### src/rtl/alu16_reg_if.sv
// Operand/result bundle for the registered 16-bit execute-stage ALU.
// The master drives opcode and operands; the slave returns registered result and flags.
interface alu16_reg_if;
    logic [2:0]  alu_op;
    logic [15:0] src0;
    logic [15:0] src1;
    logic [15:0] result;
    logic [2:0]  flags;

    modport master (
        output alu_op, src0, src1,
        input  result, flags
    );

    modport slave (
        input  alu_op, src0, src1,
        output result, flags
    );
endinterface

### src/rtl/alu16_reg.sv
// Registered 16-bit ALU: saturating add/sub, paired-byte saturating add, AND/NOR, shifts.
// Macro ALU_PADDSB_EN enables the byte-lane adder; without it opcode 001 aliases ADD.
module alu16_reg (
    input  logic        clk,
    input  logic        rst,
    alu16_reg_if.slave  bus
);
    localparam logic [2:0] OP_ADD    = 3'b000;
    localparam logic [2:0] OP_PADDSB = 3'b001;
    localparam logic [2:0] OP_SUB    = 3'b010;
    localparam logic [2:0] OP_AND    = 3'b011;
    localparam logic [2:0] OP_NOR    = 3'b100;
    localparam logic [2:0] OP_SLL    = 3'b101;
    localparam logic [2:0] OP_SRL    = 3'b110;
    localparam logic [2:0] OP_SRA    = 3'b111;

`ifdef ALU_PADDSB_EN
    function automatic logic [7:0] sat_add8(input logic [7:0] a, input logic [7:0] b);
        logic [7:0] s;
        s = a + b;
        if ((a[7] == b[7]) && (s[7] != a[7]))
            return a[7] ? 8'h80 : 8'h7F;
        return s;
    endfunction
`endif

    logic [15:0] add_raw;
    logic [15:0] sub_raw;
    logic        add_ov;
    logic        sub_ov;
    logic [15:0] sat_val;
    logic [3:0]  shamt;
    logic [15:0] res_nxt;
    logic        neg_nxt;
    logic        ov_nxt;
    logic        zr_nxt;

    assign add_raw = bus.src0 + bus.src1;
    assign sub_raw = bus.src0 - bus.src1;
    assign add_ov  = (bus.src0[15] == bus.src1[15]) && (add_raw[15] != bus.src0[15]);
    assign sub_ov  = (bus.src0[15] != bus.src1[15]) && (sub_raw[15] != bus.src0[15]);
    // Overflow can only go in the direction of src0's sign for both add and sub.
    assign sat_val = bus.src0[15] ? 16'h8000 : 16'h7FFF;
    assign shamt   = bus.src1[3:0];

    always_comb begin
        res_nxt = '0;
        neg_nxt = 1'b0;
        ov_nxt  = 1'b0;
        zr_nxt  = 1'b0;
        case (bus.alu_op)
            OP_ADD: begin
                res_nxt = add_ov ? sat_val : add_raw;
                ov_nxt  = add_ov;
                neg_nxt = res_nxt[15];
                zr_nxt  = (res_nxt == 16'h0000);
            end
            OP_PADDSB: begin
`ifdef ALU_PADDSB_EN
                res_nxt = {sat_add8(bus.src0[15:8], bus.src1[15:8]),
                           sat_add8(bus.src0[7:0],  bus.src1[7:0])};
`else
                res_nxt = add_ov ? sat_val : add_raw;
                ov_nxt  = add_ov;
                neg_nxt = res_nxt[15];
                zr_nxt  = (res_nxt == 16'h0000);
`endif
            end
            OP_SUB: begin
                res_nxt = sub_ov ? sat_val : sub_raw;
                ov_nxt  = sub_ov;
                neg_nxt = res_nxt[15];
                zr_nxt  = (res_nxt == 16'h0000);
            end
            OP_AND: begin
                res_nxt = bus.src0 & bus.src1;
                zr_nxt  = (res_nxt == 16'h0000);
            end
            OP_NOR: begin
                res_nxt = ~(bus.src0 | bus.src1);
                zr_nxt  = (res_nxt == 16'h0000);
            end
            OP_SLL: begin
                res_nxt = bus.src0 << shamt;
                zr_nxt  = (res_nxt == 16'h0000);
            end
            OP_SRL: begin
                res_nxt = bus.src0 >> shamt;
                zr_nxt  = (res_nxt == 16'h0000);
            end
            OP_SRA: begin
                res_nxt = $unsigned($signed(bus.src0) >>> shamt);
                zr_nxt  = (res_nxt == 16'h0000);
            end
            default: begin
                res_nxt = '0;
            end
        endcase
    end

    always_ff @(posedge clk or posedge rst) begin
        if (rst) begin
            bus.result <= 16'h0000;
            bus.flags  <= 3'b000;
        end else begin
            bus.result <= res_nxt;
            bus.flags  <= {neg_nxt, ov_nxt, zr_nxt};
        end
    end
endmodule

### src/flat_wrapper.sv
// flat-port wrapper written by rule: the top's interface ports become plain ports
module alu16_reg_flat 
  (clk, rst, bus_alu_op, bus_src0, bus_src1, bus_result, bus_flags);
  alu16_reg_if bus_i ();
  input  logic clk;
  input  logic rst;
  input wire logic [$bits(bus_i.alu_op)-1:0] bus_alu_op;
  input wire logic [$bits(bus_i.src0)-1:0] bus_src0;
  input wire logic [$bits(bus_i.src1)-1:0] bus_src1;
  output wire logic [$bits(bus_i.result)-1:0] bus_result;
  output wire logic [$bits(bus_i.flags)-1:0] bus_flags;
  assign bus_i.alu_op = bus_alu_op;
  assign bus_i.src0 = bus_src0;
  assign bus_i.src1 = bus_src1;
  assign bus_result = bus_i.result;
  assign bus_flags = bus_i.flags;
  alu16_reg u_core (.clk(clk), .rst(rst), .bus(bus_i));
endmodule
### config.mk
export PLATFORM = asap7
export DESIGN_NAME = alu16_reg_flat
export DESIGN_NICKNAME = d
export VERILOG_FILES = /design/src/rtl/alu16_reg_if.sv /design/src/rtl/alu16_reg.sv /design/src/flat_wrapper.sv
export SDC_FILE = /design/constraint.sdc
export NUM_CORES = 1
export LEC_CHECK = 0
export BUFFER_PORTS_ARGS = -buffer_cell BUFx2_ASAP7_75t_R
export CORE_UTILIZATION = 60
export CORNER = WC
export DETAILED_ROUTE_END_ITERATION = 16
export PLACE_DENSITY_LB_ADDON = 0.12
export SLEW_MARGIN = 20
export SYNTH_ARGS = -nofsm -noshare
export SYNTH_HDL_FRONTEND = slang
export SYNTH_SLANG_ARGS = --single-unit
### constraint.sdc
# times in ps, capacitances in fF
create_clock -name clk -period 810 [get_ports clk]
set_input_delay 40.5 -clock clk [delete_from_list [all_inputs] [get_ports clk]]
set_output_delay 40.5 -clock clk [all_outputs]
set_load 2 [all_outputs]
After elaboration in Yosys (flattened, before gate mapping)
Cells that the tools add are included.
{ "totals": {"ff_bits": 19, "inputBits": 37, "output_inout_bits": 19, "elab_cells": 39} }
{ "classes": {"add_sub_neg": 2, "n_eq_ne": 11, "n_shift": 3, "n_mux": 7, "bitwise_logic": 3, "n_reduce_logical": 11} }
{ "ops": {"columns": ["operator", "n"], "rows": [
  ["$logic_not 16->1", 7],
  ["$pmux 16 s7", 1],
  ["$mux 16", 3],
  ["$add 16x16->16", 1],
  ["$and 16x16->16", 1],
  ["$not 16->16", 1],
  ["$or 16x16->16", 1],
  ["$shl 16x4->16", 1],
  ["$shr 16x4->16", 1],
  ["$sshr 16x4->16", 1],
  ["$sub 16x16->16", 1],
  ["$eq 3x3->1 const B", 4],
  ["$pmux 1 s7", 1],
  ["$eq 3x2->1 const B", 2],
  ["$pmux 1 s2", 2],
  ["$eq 3x1->1 const B", 1],
  ["$logic_not 3->1", 1],
  ["$ne 1x1->1", 3],
  ["$logic_and 1x1->1", 2],
  ["$reduce_or 2->1", 1],
  ["$eq 1x1->1", 1]
]} }

Depth between registers and ports, before layout
Gate-level depths: netlist of the first run.
{ "depth": {"ltp_word": 6, "depth_mapped": 14, "depth_no_buf": 12} }

Worst setup path after synthesis of the first run
Ideal clock, no wire load.
{ "synth_path": {"path_type": "input-to-reg", "start": "input bus_src1[1]", "end": "register u_core.bus.flags[0] (netlist name)", "setup_time_ps": 34.4, "arrival_ps": 597.7, "required_ps": 775.6, "path_slack_ps": 177.9, "stages": 13, "n_path_buf": 2, "path_cell_list": "BUFx6f INVx1 BUFx2 FAx1 MAJx2 AO21x1 AO32x1 XNOR2x2 AND5x1 AND4x1 AND5x2 AO31x2 AO31x2"} }
{ "synth_between": {"elab_chain_cells": 6, "elab_cells_between_ends": 22, "classes_between": "add/sub (2); eq/ne (2); shift (3); mux (3); bitwise (3); reduce/logical (9)"} }
{ "synth_lines": {"columns": ["item", "line_no", "rtl"], "rows": [
  ["from (decl)", "flat_wrapper.sv:9", "input wire logic [$bits(bus_i.src1)-1:0] bus_src1;"],
  ["$add 16x16->16 / $sub 16x16->16 (equally long branches)", "alu16_reg.sv:38, alu16_reg.sv:39", null],
  ["$ne 1x1->1, on equally long branches", "alu16_reg.sv:40, alu16_reg.sv:41", null],
  ["$logic_and 1x1->1, on equally long branches", "alu16_reg.sv:40, alu16_reg.sv:41", null],
  ["$mux 16, on equally long branches", "alu16_reg.sv:53, alu16_reg.sv:63, alu16_reg.sv:70", null],
  ["$logic_not 16->1, on equally long branches", "alu16_reg.sv:56, alu16_reg.sv:66, alu16_reg.sv:73", null],
  ["$pmux 1 s7 *", "alu16_reg.sv:51", "case (bus.alu_op)"],
  ["via u_core.zr_nxt", "alu16_reg.sv:36", "logic zr_nxt;"]
]} }
The timed path passes the listed nets; every way through them passes the cells marked *.

Worst setup path in the final report of the first run
{ "layout_path": {"start": "input bus_src1[3]", "end": "register u_core.bus.flags[0] (netlist name)"} }
{ "layout_between": {"elab_chain_cells": 6, "elab_cells_between_ends": 22, "classes_between": "add/sub (2); eq/ne (2); shift (3); mux (3); bitwise (3); reduce/logical (9)"} }
{ "layout_lines": {"columns": ["item", "line_no"], "rows": [
  ["$add 16x16->16 / $sub 16x16->16 (equally long branches)", "alu16_reg.sv:38, alu16_reg.sv:39"],
  ["$ne 1x1->1, on equally long branches", "alu16_reg.sv:40, alu16_reg.sv:41"],
  ["$logic_and 1x1->1, on equally long branches", "alu16_reg.sv:40, alu16_reg.sv:41"],
  ["$mux 16, on equally long branches", "alu16_reg.sv:53, alu16_reg.sv:63, alu16_reg.sv:70"],
  ["$logic_not 16->1, on equally long branches", "alu16_reg.sv:56, alu16_reg.sv:66, alu16_reg.sv:73"],
  ["$pmux 1 s7 *", "alu16_reg.sv:51"],
  ["via u_core.zr_nxt", "alu16_reg.sv:36"]
]} }
Marked as above.

==> impl_metrics.env, run 1 <==
export IMPL_post_cts_resized=0
export IMPL_p_switching_mw=0.0673
export IMPL_clock_power_share=0.080
export IMPL_tightest_slew_ps=224
export IMPL_hold_path_class="in2async"
export IMPL_yosysMostFrequentCell="OA211x2"
export IMPL_dr_pass1_iters=4
export IMPL_grt_overflow=0
export IMPL_slew_headroom=0.299
export IMPL_syn_inst=772
export IMPL_rows=44
export IMPL_cts_tree="built"
export IMPL_max_freq_mhz=1640
export IMPL_yosysWarnings=1
export IMPL_drc=0
export IMPL_core_region_area_um2=142
export IMPL_grt_pass1_wl_um=3560
export IMPL_numCtsBuffers=3
export IMPL_cts_root_buf="BUFx4"
export IMPL_required_ps=854
export IMPL_yosysTopAreaCellShare=0.0884
export IMPL_worstSetupPathType="in2reg"
export IMPL_wl_per_cell_um=2.69
export IMPL_power_frac_comb=0.772
export IMPL_irDropWorstVdd_v=0.000520
export IMPL_fin_area_um2=89.7
export IMPL_start_util=0.612
export IMPL_drt_wl_total_um=2360
export IMPL_gp_congestion=0.665
export IMPL_synth_area_leaders="OA211x2 8.8%, DFFASRHQNx1 8.3%, AO21x1 5.2%, NAND2x1 5.0%, AND2x2 4.7%"
export IMPL_period_share=0.754
export IMPL_fin_nets=830
export IMPL_syn_area_per_cell_um2=0.113
export IMPL_dpl_worst_slack_ps=129
export IMPL_num_vias=7753
export IMPL_place_area_um2=89.3
export IMPL_clkTransAtPathRegs_ps=29
export IMPL_crit_path_start_kind="input pin"
export IMPL_via_per_inst=8.83
export IMPL_setup_slack_ps=199
export IMPL_holdWs_ps=22.1
export IMPL_die_y_um=14.0
export IMPL_grtUsageTotal=0.142
export IMPL_first_iter_violations=208
export IMPL_async_flop_share=1.00
export IMPL_clkSinkCount=19
export IMPL_drive_gt1_frac=0.456
export IMPL_tns_ps=0
export IMPL_status="completed"
export IMPL_rsz0062_at_grt="no"
export IMPL_crit_fanout=25
export IMPL_power_density_nw_per_um2=1660
export IMPL_seq_area_frac_synth=0.0827
export IMPL_grt_pass1_vias=6799
export IMPL_pwr_share_seq=0.147
export IMPL_io_buffers=55
export IMPL_setup_violations=0
export IMPL_ys_types=53
export IMPL_ctsHoldBuffers=0
export IMPL_maxCapViolCount=0
export IMPL_synth_common_cells="66 x OA211x2, 65 x INVx1, 52 x AO21x1"
export IMPL_netlist_area_um2=87.1
export IMPL_synthFlopType="DFFASRHQNx1"
export IMPL_final_hold_violation_count=0
export IMPL_endpoint_kind="flop"
export IMPL_final_max_slew_viol_count=0
export IMPL_area_growth_pct=3.01
export IMPL_clockBufferDepth=2
export IMPL_diodes=0
export IMPL_grt_max_degree=71
export IMPL_switching_share=0.452
export IMPL_dieArea_um2=197
export IMPL_drtAntennaViolNets=0
export IMPL_synth_seq_cells=19
export IMPL_die_w_um=14.0
export IMPL_dp_hpwl_um=1950
export IMPL_intPower_mw=0.0806
export IMPL_cp_arrival_ps=654
export IMPL_synth_top_area_cell="OA211x2"
export IMPL_min_period_ps=611
export IMPL_ios=56
export IMPL_htree_levels=1
export IMPL_post_cts_setup_buffers=0
export IMPL_power_leakage_nw=909
-- routing by layer --
layer	vias up	GRT usage	routed length (um)
M5	0	0.0323	79
M7	-	0	0
M3	698	0.291	1140
M2	4148	0.321	768
M1	2834	-	-
M4	73	0.0447	369
M6	0	0	0
-- layout by cell type, fill, tap and decap left out, types with 4 or more instances in the layout --
cell type	netlist	routed
AND4x1	10	10
XNOR2x2	25	25
INVx1	65	64
AND3x1	19	19
AOI21x1	12	12
AO221x1	13	13
AO222x2	7	7
OA31x2	7	7
OR4x1	12	12
OAI21x1	23	23
XOR2x2	19	19
AO21x1	52	52
OA211x2	66	66
AO32x1	8	8
AO211x2	5	5
AO31x2	8	8
OA21x2	34	34
MAJx2	23	23
OR2x2	29	29
DFFASRHQNx1	19	19
AND2x2	47	47
OR3x1	44	44
NOR2x1	38	38
TIEHIx1	1	19
BUFx2	47	63
NAND2x1	50	50
AOI211x1	12	12
AO22x1	9	9
OR5x1	4	4
AND5x1	6	6
-- registers in the layout, summed over array words and instances, names as in the netlist --
name	cells
u_core.bus.result	16
u_core.bus.flags	3
-- final cells by class --
| cell class | count | area (um2) |
|---|---|---|
| Multi-Input combinational cell | 618 | 71.1 |
| Sequential cell | 19 | 7.20 |
| Inverter | 67 | 2.97 |
| Tie cell | 19 | 0.831 |
| Fill cell | 839 | 52.7 |
| Clock buffer | 4 | 0.379 |
| Timing Repair Buffer | 63 | 4.64 |
| Tap cell | 88 | 2.57 |
-- power groups by stage --
| stage | clock network [mW] | registers (mW) | logic (mW) |
|---|---|---|---|
| 2_1_floorplan | 0 | 0.0223 | 0.0972 |
| 3_3_place_gp | 0 | 0.0224 | 0.112 |
| 3_5_place_dp | 0 | 0.0224 | 0.113 |
| 4_1_cts | 0.0122 | 0.0220 | 0.113 |
| 5_1_grt | 0.0127 | 0.0221 | 0.119 |
| 6_report | 0.0120 | 0.0219 | 0.115 |
-- worst max path at each step --
stage | end | cells after the start | startpoint
after floorplan | u_core.bus.flags[0] | 13 | bus_src1[1]
after global placement | u_core.bus.flags[0] | 12 | bus_src1[0]
after detailed placement | u_core.bus.flags[0] | 10 | bus_src1[3]
after CTS | u_core.bus.flags[0] | 10 | bus_src1[3]
after global routing | u_core.bus.flags[0] | 10 | bus_src1[3]
final | u_core.bus.flags[0] | 10 | bus_src1[3]
-- logic make-up (layout without fill, tap and decap cells) --
group,count (synthesis),after routing,share of synthesized area
DFF,19,19,0.0827
AOI/OAI and AO/OA,274,274,0.398
and+or+nand+nor,273,273,0.294
adders and majority gates,25,25,0.0393
xor gates and xnor gates,46,46,0.0850
buffers and inverters,134,134,0.100
other,1,19,0.000502
-- stage by stage --
step	cells	utilization	power (mW)
floorplan	790	-	0.120
global placement	874	0.627	0.135
detailed placement	874	0.627	0.136
CTS	878	0.630	0.148
global route	878	0.630	0.154
finish	878	0.630	0.149
-- worst max-delay path, cell delays in order --
cell and delay [ps]:
BUFx2 80, INVx2 104, AO22x1 75, AO32x1 58, AOI21x1 44, OA211x2 76
AO21x1 45, OA211x2 47, AND4x1 49, AO31x2 33
Power figures use the tool's default switching activity.
==> run 2, diff against run 1 <==
- ABC_AREA: not set -> 1
- clock period: 810 -> 610 ps (I/O delays scaled with it)
==> run 2 against run 1 <==
Compared with the run above: clock power increased by 34%; critical endpoint unchanged; flip-flop and latch count unchanged; first-iteration DRC count decreased by 42%; largest power group unchanged; critical path depth is 4 higher; non-clock buffer count up 12; synthesized area up 8.1%; core utilization is 0.90 points higher; via count is 1.1% higher; sequential share of layout area shrank 0.75 points; routed wire length fell by 0.68%.
==> impl_metrics.env, run 2 <==
export IMPL_drtAntennaViolNets=0
export IMPL_dieArea_um2=211
export IMPL_fin_area_um2=99.0
export IMPL_irDropWorstVdd_v=0.000618
export IMPL_seq_area_frac_synth=0.0765
export IMPL_min_period_ps=500
export IMPL_clkTransAtPathRegs_ps=29
export IMPL_wl_m4_um=300
export IMPL_rsz0062_at_grt="no"
export IMPL_grt_pass1_wl_um=3610
export IMPL_final_max_slew_viol_count=0
export IMPL_seq_area_um2=7.20
export IMPL_io_buffers=55
export IMPL_clockBufferDepth=2
export IMPL_setup_violations=0
export IMPL_max_freq_mhz=2000
export IMPL_cts_tree="built"
export IMPL_setup_slack_ps=110
export IMPL_area_growth_pct=5.19
export IMPL_synth_area_leaders="NAND2x1 15%, NOR2x1 12%, OAI21x1 11%, AOI21x1 9.0%, DFFASRHQNx1 7.7%"
export IMPL_largest_registers="u_core.bus.result (16), u_core.bus.flags (3)"
export IMPL_start_util=0.607
export IMPL_crit_buf_inv=2
export IMPL_netlist_area_um2=94.1
export IMPL_post_cts_resized=0
export IMPL_synth_top_area_cell="NAND2x1"
export IMPL_num_vias=7836
export IMPL_cp_common_cell="OAI21x1"
export IMPL_synth_compound_area_frac=0.331
export IMPL_dp_hpwl_um=2040
export IMPL_status="completed"
export IMPL_yosysWarnings=1
export IMPL_die_w_um=14.5
export IMPL_period_share=0.819
export IMPL_cp_slowest_stage_delay_ps=79
export IMPL_tightest_slew_ps=233
export IMPL_htree_levels=1
export IMPL_syn_area_per_cell_um2=0.102
export IMPL_tns_ps=0
export IMPL_die_y_um=14.5
export IMPL_crit_path_start_kind="input pin"
export IMPL_grt_overflow=0
export IMPL_cp_slowest_cell="XOR2x2"
export IMPL_wl_per_cell_um=2.21
export IMPL_first_iter_violations=120
export IMPL_yosysMostFrequentCell="NAND2x1"
export IMPL_grtUsageTotal=0.134
export IMPL_multiInputGateArea_um2=77.4
export IMPL_power_leakage_nw=968
export IMPL_core_region_area_um2=155
export IMPL_maxCapViolCount=0
export IMPL_yosysTopAreaCellShare=0.149
export IMPL_ys_types=40
export IMPL_clkSinkCount=19
export IMPL_dpl_worst_slack_ps=32.2
export IMPL_post_cts_setup_buffers=0
export IMPL_drt_wl_total_um=2350
export IMPL_via_per_inst=7.40
export IMPL_regMostFlops="u_core.bus.result"
export IMPL_route_m3_wl_um=1130
export IMPL_drc=0
export IMPL_drive_gt1_frac=0.211
export IMPL_place_area_um2=98.6
export IMPL_fill_cells=950
export IMPL_synth_xor_area_share=0.0767
export IMPL_power_density_nw_per_um2=2130
export IMPL_synth_common_cells="160 x NAND2x1, 126 x NOR2x1, 106 x INVx1"
export IMPL_yosys_area_share_simple=0.404
export IMPL_numCtsBuffers=3
export IMPL_fin_nets=1007
export IMPL_endpoint_kind="flop"
export IMPL_grt_pass1_vias=6848
export IMPL_rows=46
export IMPL_synth_comb_area_leader="simple AND/OR/NAND/NOR gates"
export IMPL_postLayoutCoreUtil=0.639
export IMPL_ctsHoldBuffers=0
export IMPL_diodes=0
export IMPL_slew_headroom=0.271
export IMPL_syn_inst=924
export IMPL_dr_pass1_iters=4
export IMPL_grt_max_degree=36
export IMPL_gp_congestion=0.633
export IMPL_synth_seq_cells=19
export IMPL_crit_family="compound AO/OA/AOI/OAI gates"
export IMPL_path_cells="BUFx2, XOR2x2, NOR2x2, NAND2x1, NOR2x1, OAI21x1, INVx2, OAI21x1, OAI21x1, OAI21x1, NAND2x1, NOR3x1, NAND2x1, NAND2x2"
export IMPL_cp_arrival_ps=543
export IMPL_synthFlopType="DFFASRHQNx1"
export IMPL_cts_root_buf="BUFx4"
export IMPL_ios=56
export IMPL_hold_path_class="in2async"
export IMPL_largest_reg_flops=16
export IMPL_required_ps=654
export IMPL_wl_m2_um=897
export IMPL_worstSetupPathType="in2reg"
export IMPL_crit_fanout=9
export IMPL_final_hold_violation_count=0
export IMPL_async_flop_share=1.00
export IMPL_synth_fa_ha_area_frac=0.0113
export IMPL_final_common_cell="NAND2x1"
export IMPL_final_cell_mix="160 x NAND2x1, 126 x NOR2x1, 103 x INVx1, 89 x OAI21x1, 73 x AOI21x1"
-- run 2: area by class of cell --
class | instances | area share
multi-input cells | 740 | 0.782
flip-flops and latches | 19 | 0.0728
repair buffers | 75 | 0.0561
clock buffers | 4 | 0.00383
inverters | 110 | 0.0496
well taps | 92 | 0.0271
tie cells | 19 | 0.00839
-- run 2: power by group --
group / total [mW] / switching, mW / internal [mW]
combinational: 0.166 / 0.101 / 0.0640
sequential: 0.0288 / 0.00111 / 0.0277
clock: 0.0161 / 0.00791 / 0.00818
-- run 2: cells by family (layout without fill, tap and decap cells) --
group | after synthesis | in the layout
AND/OR/NAND/NOR | 409 | 409
AO/OA/AOI/OAI | 279 | 279
buffers and inverters | 164 | 189
XOR/XNOR | 45 | 45
flip-flops | 19 | 19
adder cells (fa/ha/maj) | 7 | 7
other | 1 | 19
-- run 2: worst max path at each step --
stage	from	endpoint	slack [ps]	depth (start not counted)
after floorplan	bus_src1[3]	u_core.bus.flags[0]	88	14
after global placement	bus_src0[6]	u_core.bus.flags[0]	39	14
after detailed placement	bus_src0[6]	u_core.bus.flags[0]	32	14
after CTS	bus_src0[6]	u_core.bus.flags[0]	112	14
after global routing	bus_src0[6]	u_core.bus.flags[0]	92	14
final	bus_src0[6]	u_core.bus.flags[0]	110	14
-- run 2: metrics by stage --
| stage | std cells | power, mW | hold slack [ps] |
|---|---|---|---|
| finish | 1059 | 0.211 | 15.6 |
| CTS | 1059 | 0.210 | 15.7 |
| detailed placement | 1055 | 0.195 | 98.5 |
| global route | 1059 | 0.220 | 20.0 |
| floorplan | 942 | 0.170 | 62.2 |
| global placement | 1055 | 0.194 | 97.5 |
-- run 2: metal layers --
metal  share of wire  GRT usage  vias to the layer above
M1                 -          -                     3089
M2              0.38      0.340                     4223
M3              0.48      0.273                      505
M4              0.13     0.0240                       19
M5            0.0055    0.00979                        0
M6                 0          0                        0
M7                 0          0                        -
==> run 3, diff against run 2 <==
- clock period: 610 -> 460 ps (I/O delays scaled with it)
==> run 3 against run 2 <==
Compared with the run above: via count up 18%; global-route usage grew 1.6 points; worst hold slack lost 5.9 ps.
==> impl_metrics.env, run 3 (same netlist as run 2, synthesis figures left out) <==
export IMPL_cp_slowest_stage_delay_ps=60
export IMPL_status="completed"
export IMPL_setup_violations=0
export IMPL_rows=46
export IMPL_pwr_share_seq=0.112
export IMPL_worstSetupPathType="in2reg"
export IMPL_period_share=0.923
export IMPL_power_leakage_nw=1340
export IMPL_grt_overflow=0
export IMPL_rsz0062_at_grt="no"
export IMPL_crit_path_start_kind="input pin"
export IMPL_drtAntennaViolNets=0
export IMPL_power_frac_comb=0.807
export IMPL_max_freq_mhz=2350
export IMPL_dp_hpwl_um=2410
export IMPL_path_cells="BUFx2, INVx1, BUFx6f, NAND2x1, NAND2x1, NAND2x1, AOI21x1, OR3x1, OAI21x1, NAND2x1, NOR2x1, AOI21x1, NAND2x1, AOI21x1, NAND2x2"
export IMPL_power_density_nw_per_um2=2810
export IMPL_wl_m4_um=381
export IMPL_core_region_area_um2=155
export IMPL_min_period_ps=425
export IMPL_post_cts_resized=0
export IMPL_clkSinkCount=19
export IMPL_slew_headroom=0.588
export IMPL_io_buffers=55
export IMPL_final_hold_violation_count=0
export IMPL_drt_wl_total_um=2660
export IMPL_grt_max_degree=32
export IMPL_fin_area_um2=122
export IMPL_intPower_mw=0.179
export IMPL_wl_m2_um=912
export IMPL_tns_ps=0
export IMPL_dieArea_um2=211
export IMPL_maxCapViolCount=0
export IMPL_final_max_slew_viol_count=0
export IMPL_grtUsageTotal=0.151
export IMPL_switching_share=0.474
export IMPL_numCtsBuffers=3
export IMPL_clock_power_share=0.081
export IMPL_start_util=0.607
export IMPL_hold_path_class="in2async"
export IMPL_cts_tree="built"
export IMPL_via_per_inst=6.86
export IMPL_top_layer_used="M5"
export IMPL_drive_gt1_frac=0.394
export IMPL_clockBufferDepth=2
export IMPL_largest_reg_flops=16
export IMPL_crit_fanout=14
export IMPL_fill_cells=869
export IMPL_cp_arrival_ps=470
export IMPL_post_cts_setup_buffers=0
export IMPL_p_switching_mw=0.162
export IMPL_cp_common_cell="NAND2x1"
export IMPL_grt_pass1_wl_um=4040
export IMPL_setup_slack_ps=35.2
export IMPL_first_iter_violations=146
export IMPL_htree_levels=1
export IMPL_num_vias=9208
export IMPL_irDropWorstVdd_v=0.00104
export IMPL_dpl_worst_slack_ps=-42.4
export IMPL_fin_nets=1291
export IMPL_endpoint_kind="flop"
export IMPL_cp_slowest_cell="OR3x1"
export IMPL_diodes=0
export IMPL_tightest_slew_ps=132
export IMPL_route_m3_wl_um=1320
export IMPL_largest_registers="u_core.bus.result (16), u_core.bus.flags (3)"
export IMPL_regMostFlops="u_core.bus.result"
export IMPL_area_growth_pct=29.4
export IMPL_die_y_um=14.5
export IMPL_final_cell_mix="305 x BUFx2, 158 x NAND2x1, 126 x NOR2x1, 100 x INVx1, 89 x OAI21x1"
export IMPL_final_common_cell="BUFx2"
export IMPL_place_area_um2=121
export IMPL_wl_per_cell_um=1.98
export IMPL_clkTransAtPathRegs_ps=30
export IMPL_dr_pass1_iters=4
export IMPL_cts_root_buf="BUFx4"
export IMPL_ios=56
export IMPL_grt_pass1_vias=8113
export IMPL_required_ps=505
export IMPL_drc=0
export IMPL_die_w_um=14.5
export IMPL_gp_congestion=0.637
run 3: what timing repair did:
| item | in CTS | in global routing |
|---|---|---|
| hold endpoints to repair | 0 | 3 |
| endpoints found under the setup margin | 0 | 0 |
| hold buffers | 0 | 2 |
run 3: worst max-delay path, delay by kind of cell:
family	cells	cell delay, ps
simple gates	8	230
buf+inv	3	99
compound gates	4	111
run 3: layer usage:
layer | global-route usage | up-vias
M4 | 0.0304 | 40
M2 | 0.354 | 4881
M1 | - | 3657
M3 | 0.321 | 630
M7 | 0 | -
M6 | 0 | 0
M5 | 0.0188 | 0
run 3: power groups by stage:
stage                     logic, mW  registers (mW)  clock network [mW]
after floorplan               0.188          0.0389                   0
after global placement        0.271          0.0391                   0
after global routing          0.287          0.0386              0.0283
after detailed placement      0.273          0.0392                   0
final                         0.276          0.0383              0.0276
after CTS                     0.274          0.0384              0.0275
run 3: metrics by stage:
stage	hold slack, ps	power, mW	utilization	std cells
floorplan	54.7	0.227	-	942
global placement	91.2	0.310	0.780	1335
detailed placement	91.5	0.312	0.780	1335
CTS	8.09	0.339	0.784	1339
global route	12.3	0.354	0.786	1343
finish	9.68	0.342	0.786	1343
run 3: path summary, 6_finish.rpt:
kind	start	end	slack [ps]
worst max-delay path	bus_src1[0]	u_core.bus.flags[0]	35
min in group clk	bus_alu_op[1]	u_core.bus.flags[1]	15
worst min-delay path	rst	u_core.bus.result[2]	10
max in group asynchronous	rst	u_core.bus.result[1]	339
run 3: area by class of cell:
class,count,area (um2),area share
Multi-Input combinational cell,740,77.6,0.637
Timing Repair Buffer,359,28.0,0.230
Sequential cell,19,7.20,0.0591
Inverter,110,4.99,0.0409
Tap cell,92,2.68,0.0220
Tie cell,19,0.831,0.00682
Clock buffer,4,0.510,0.00419
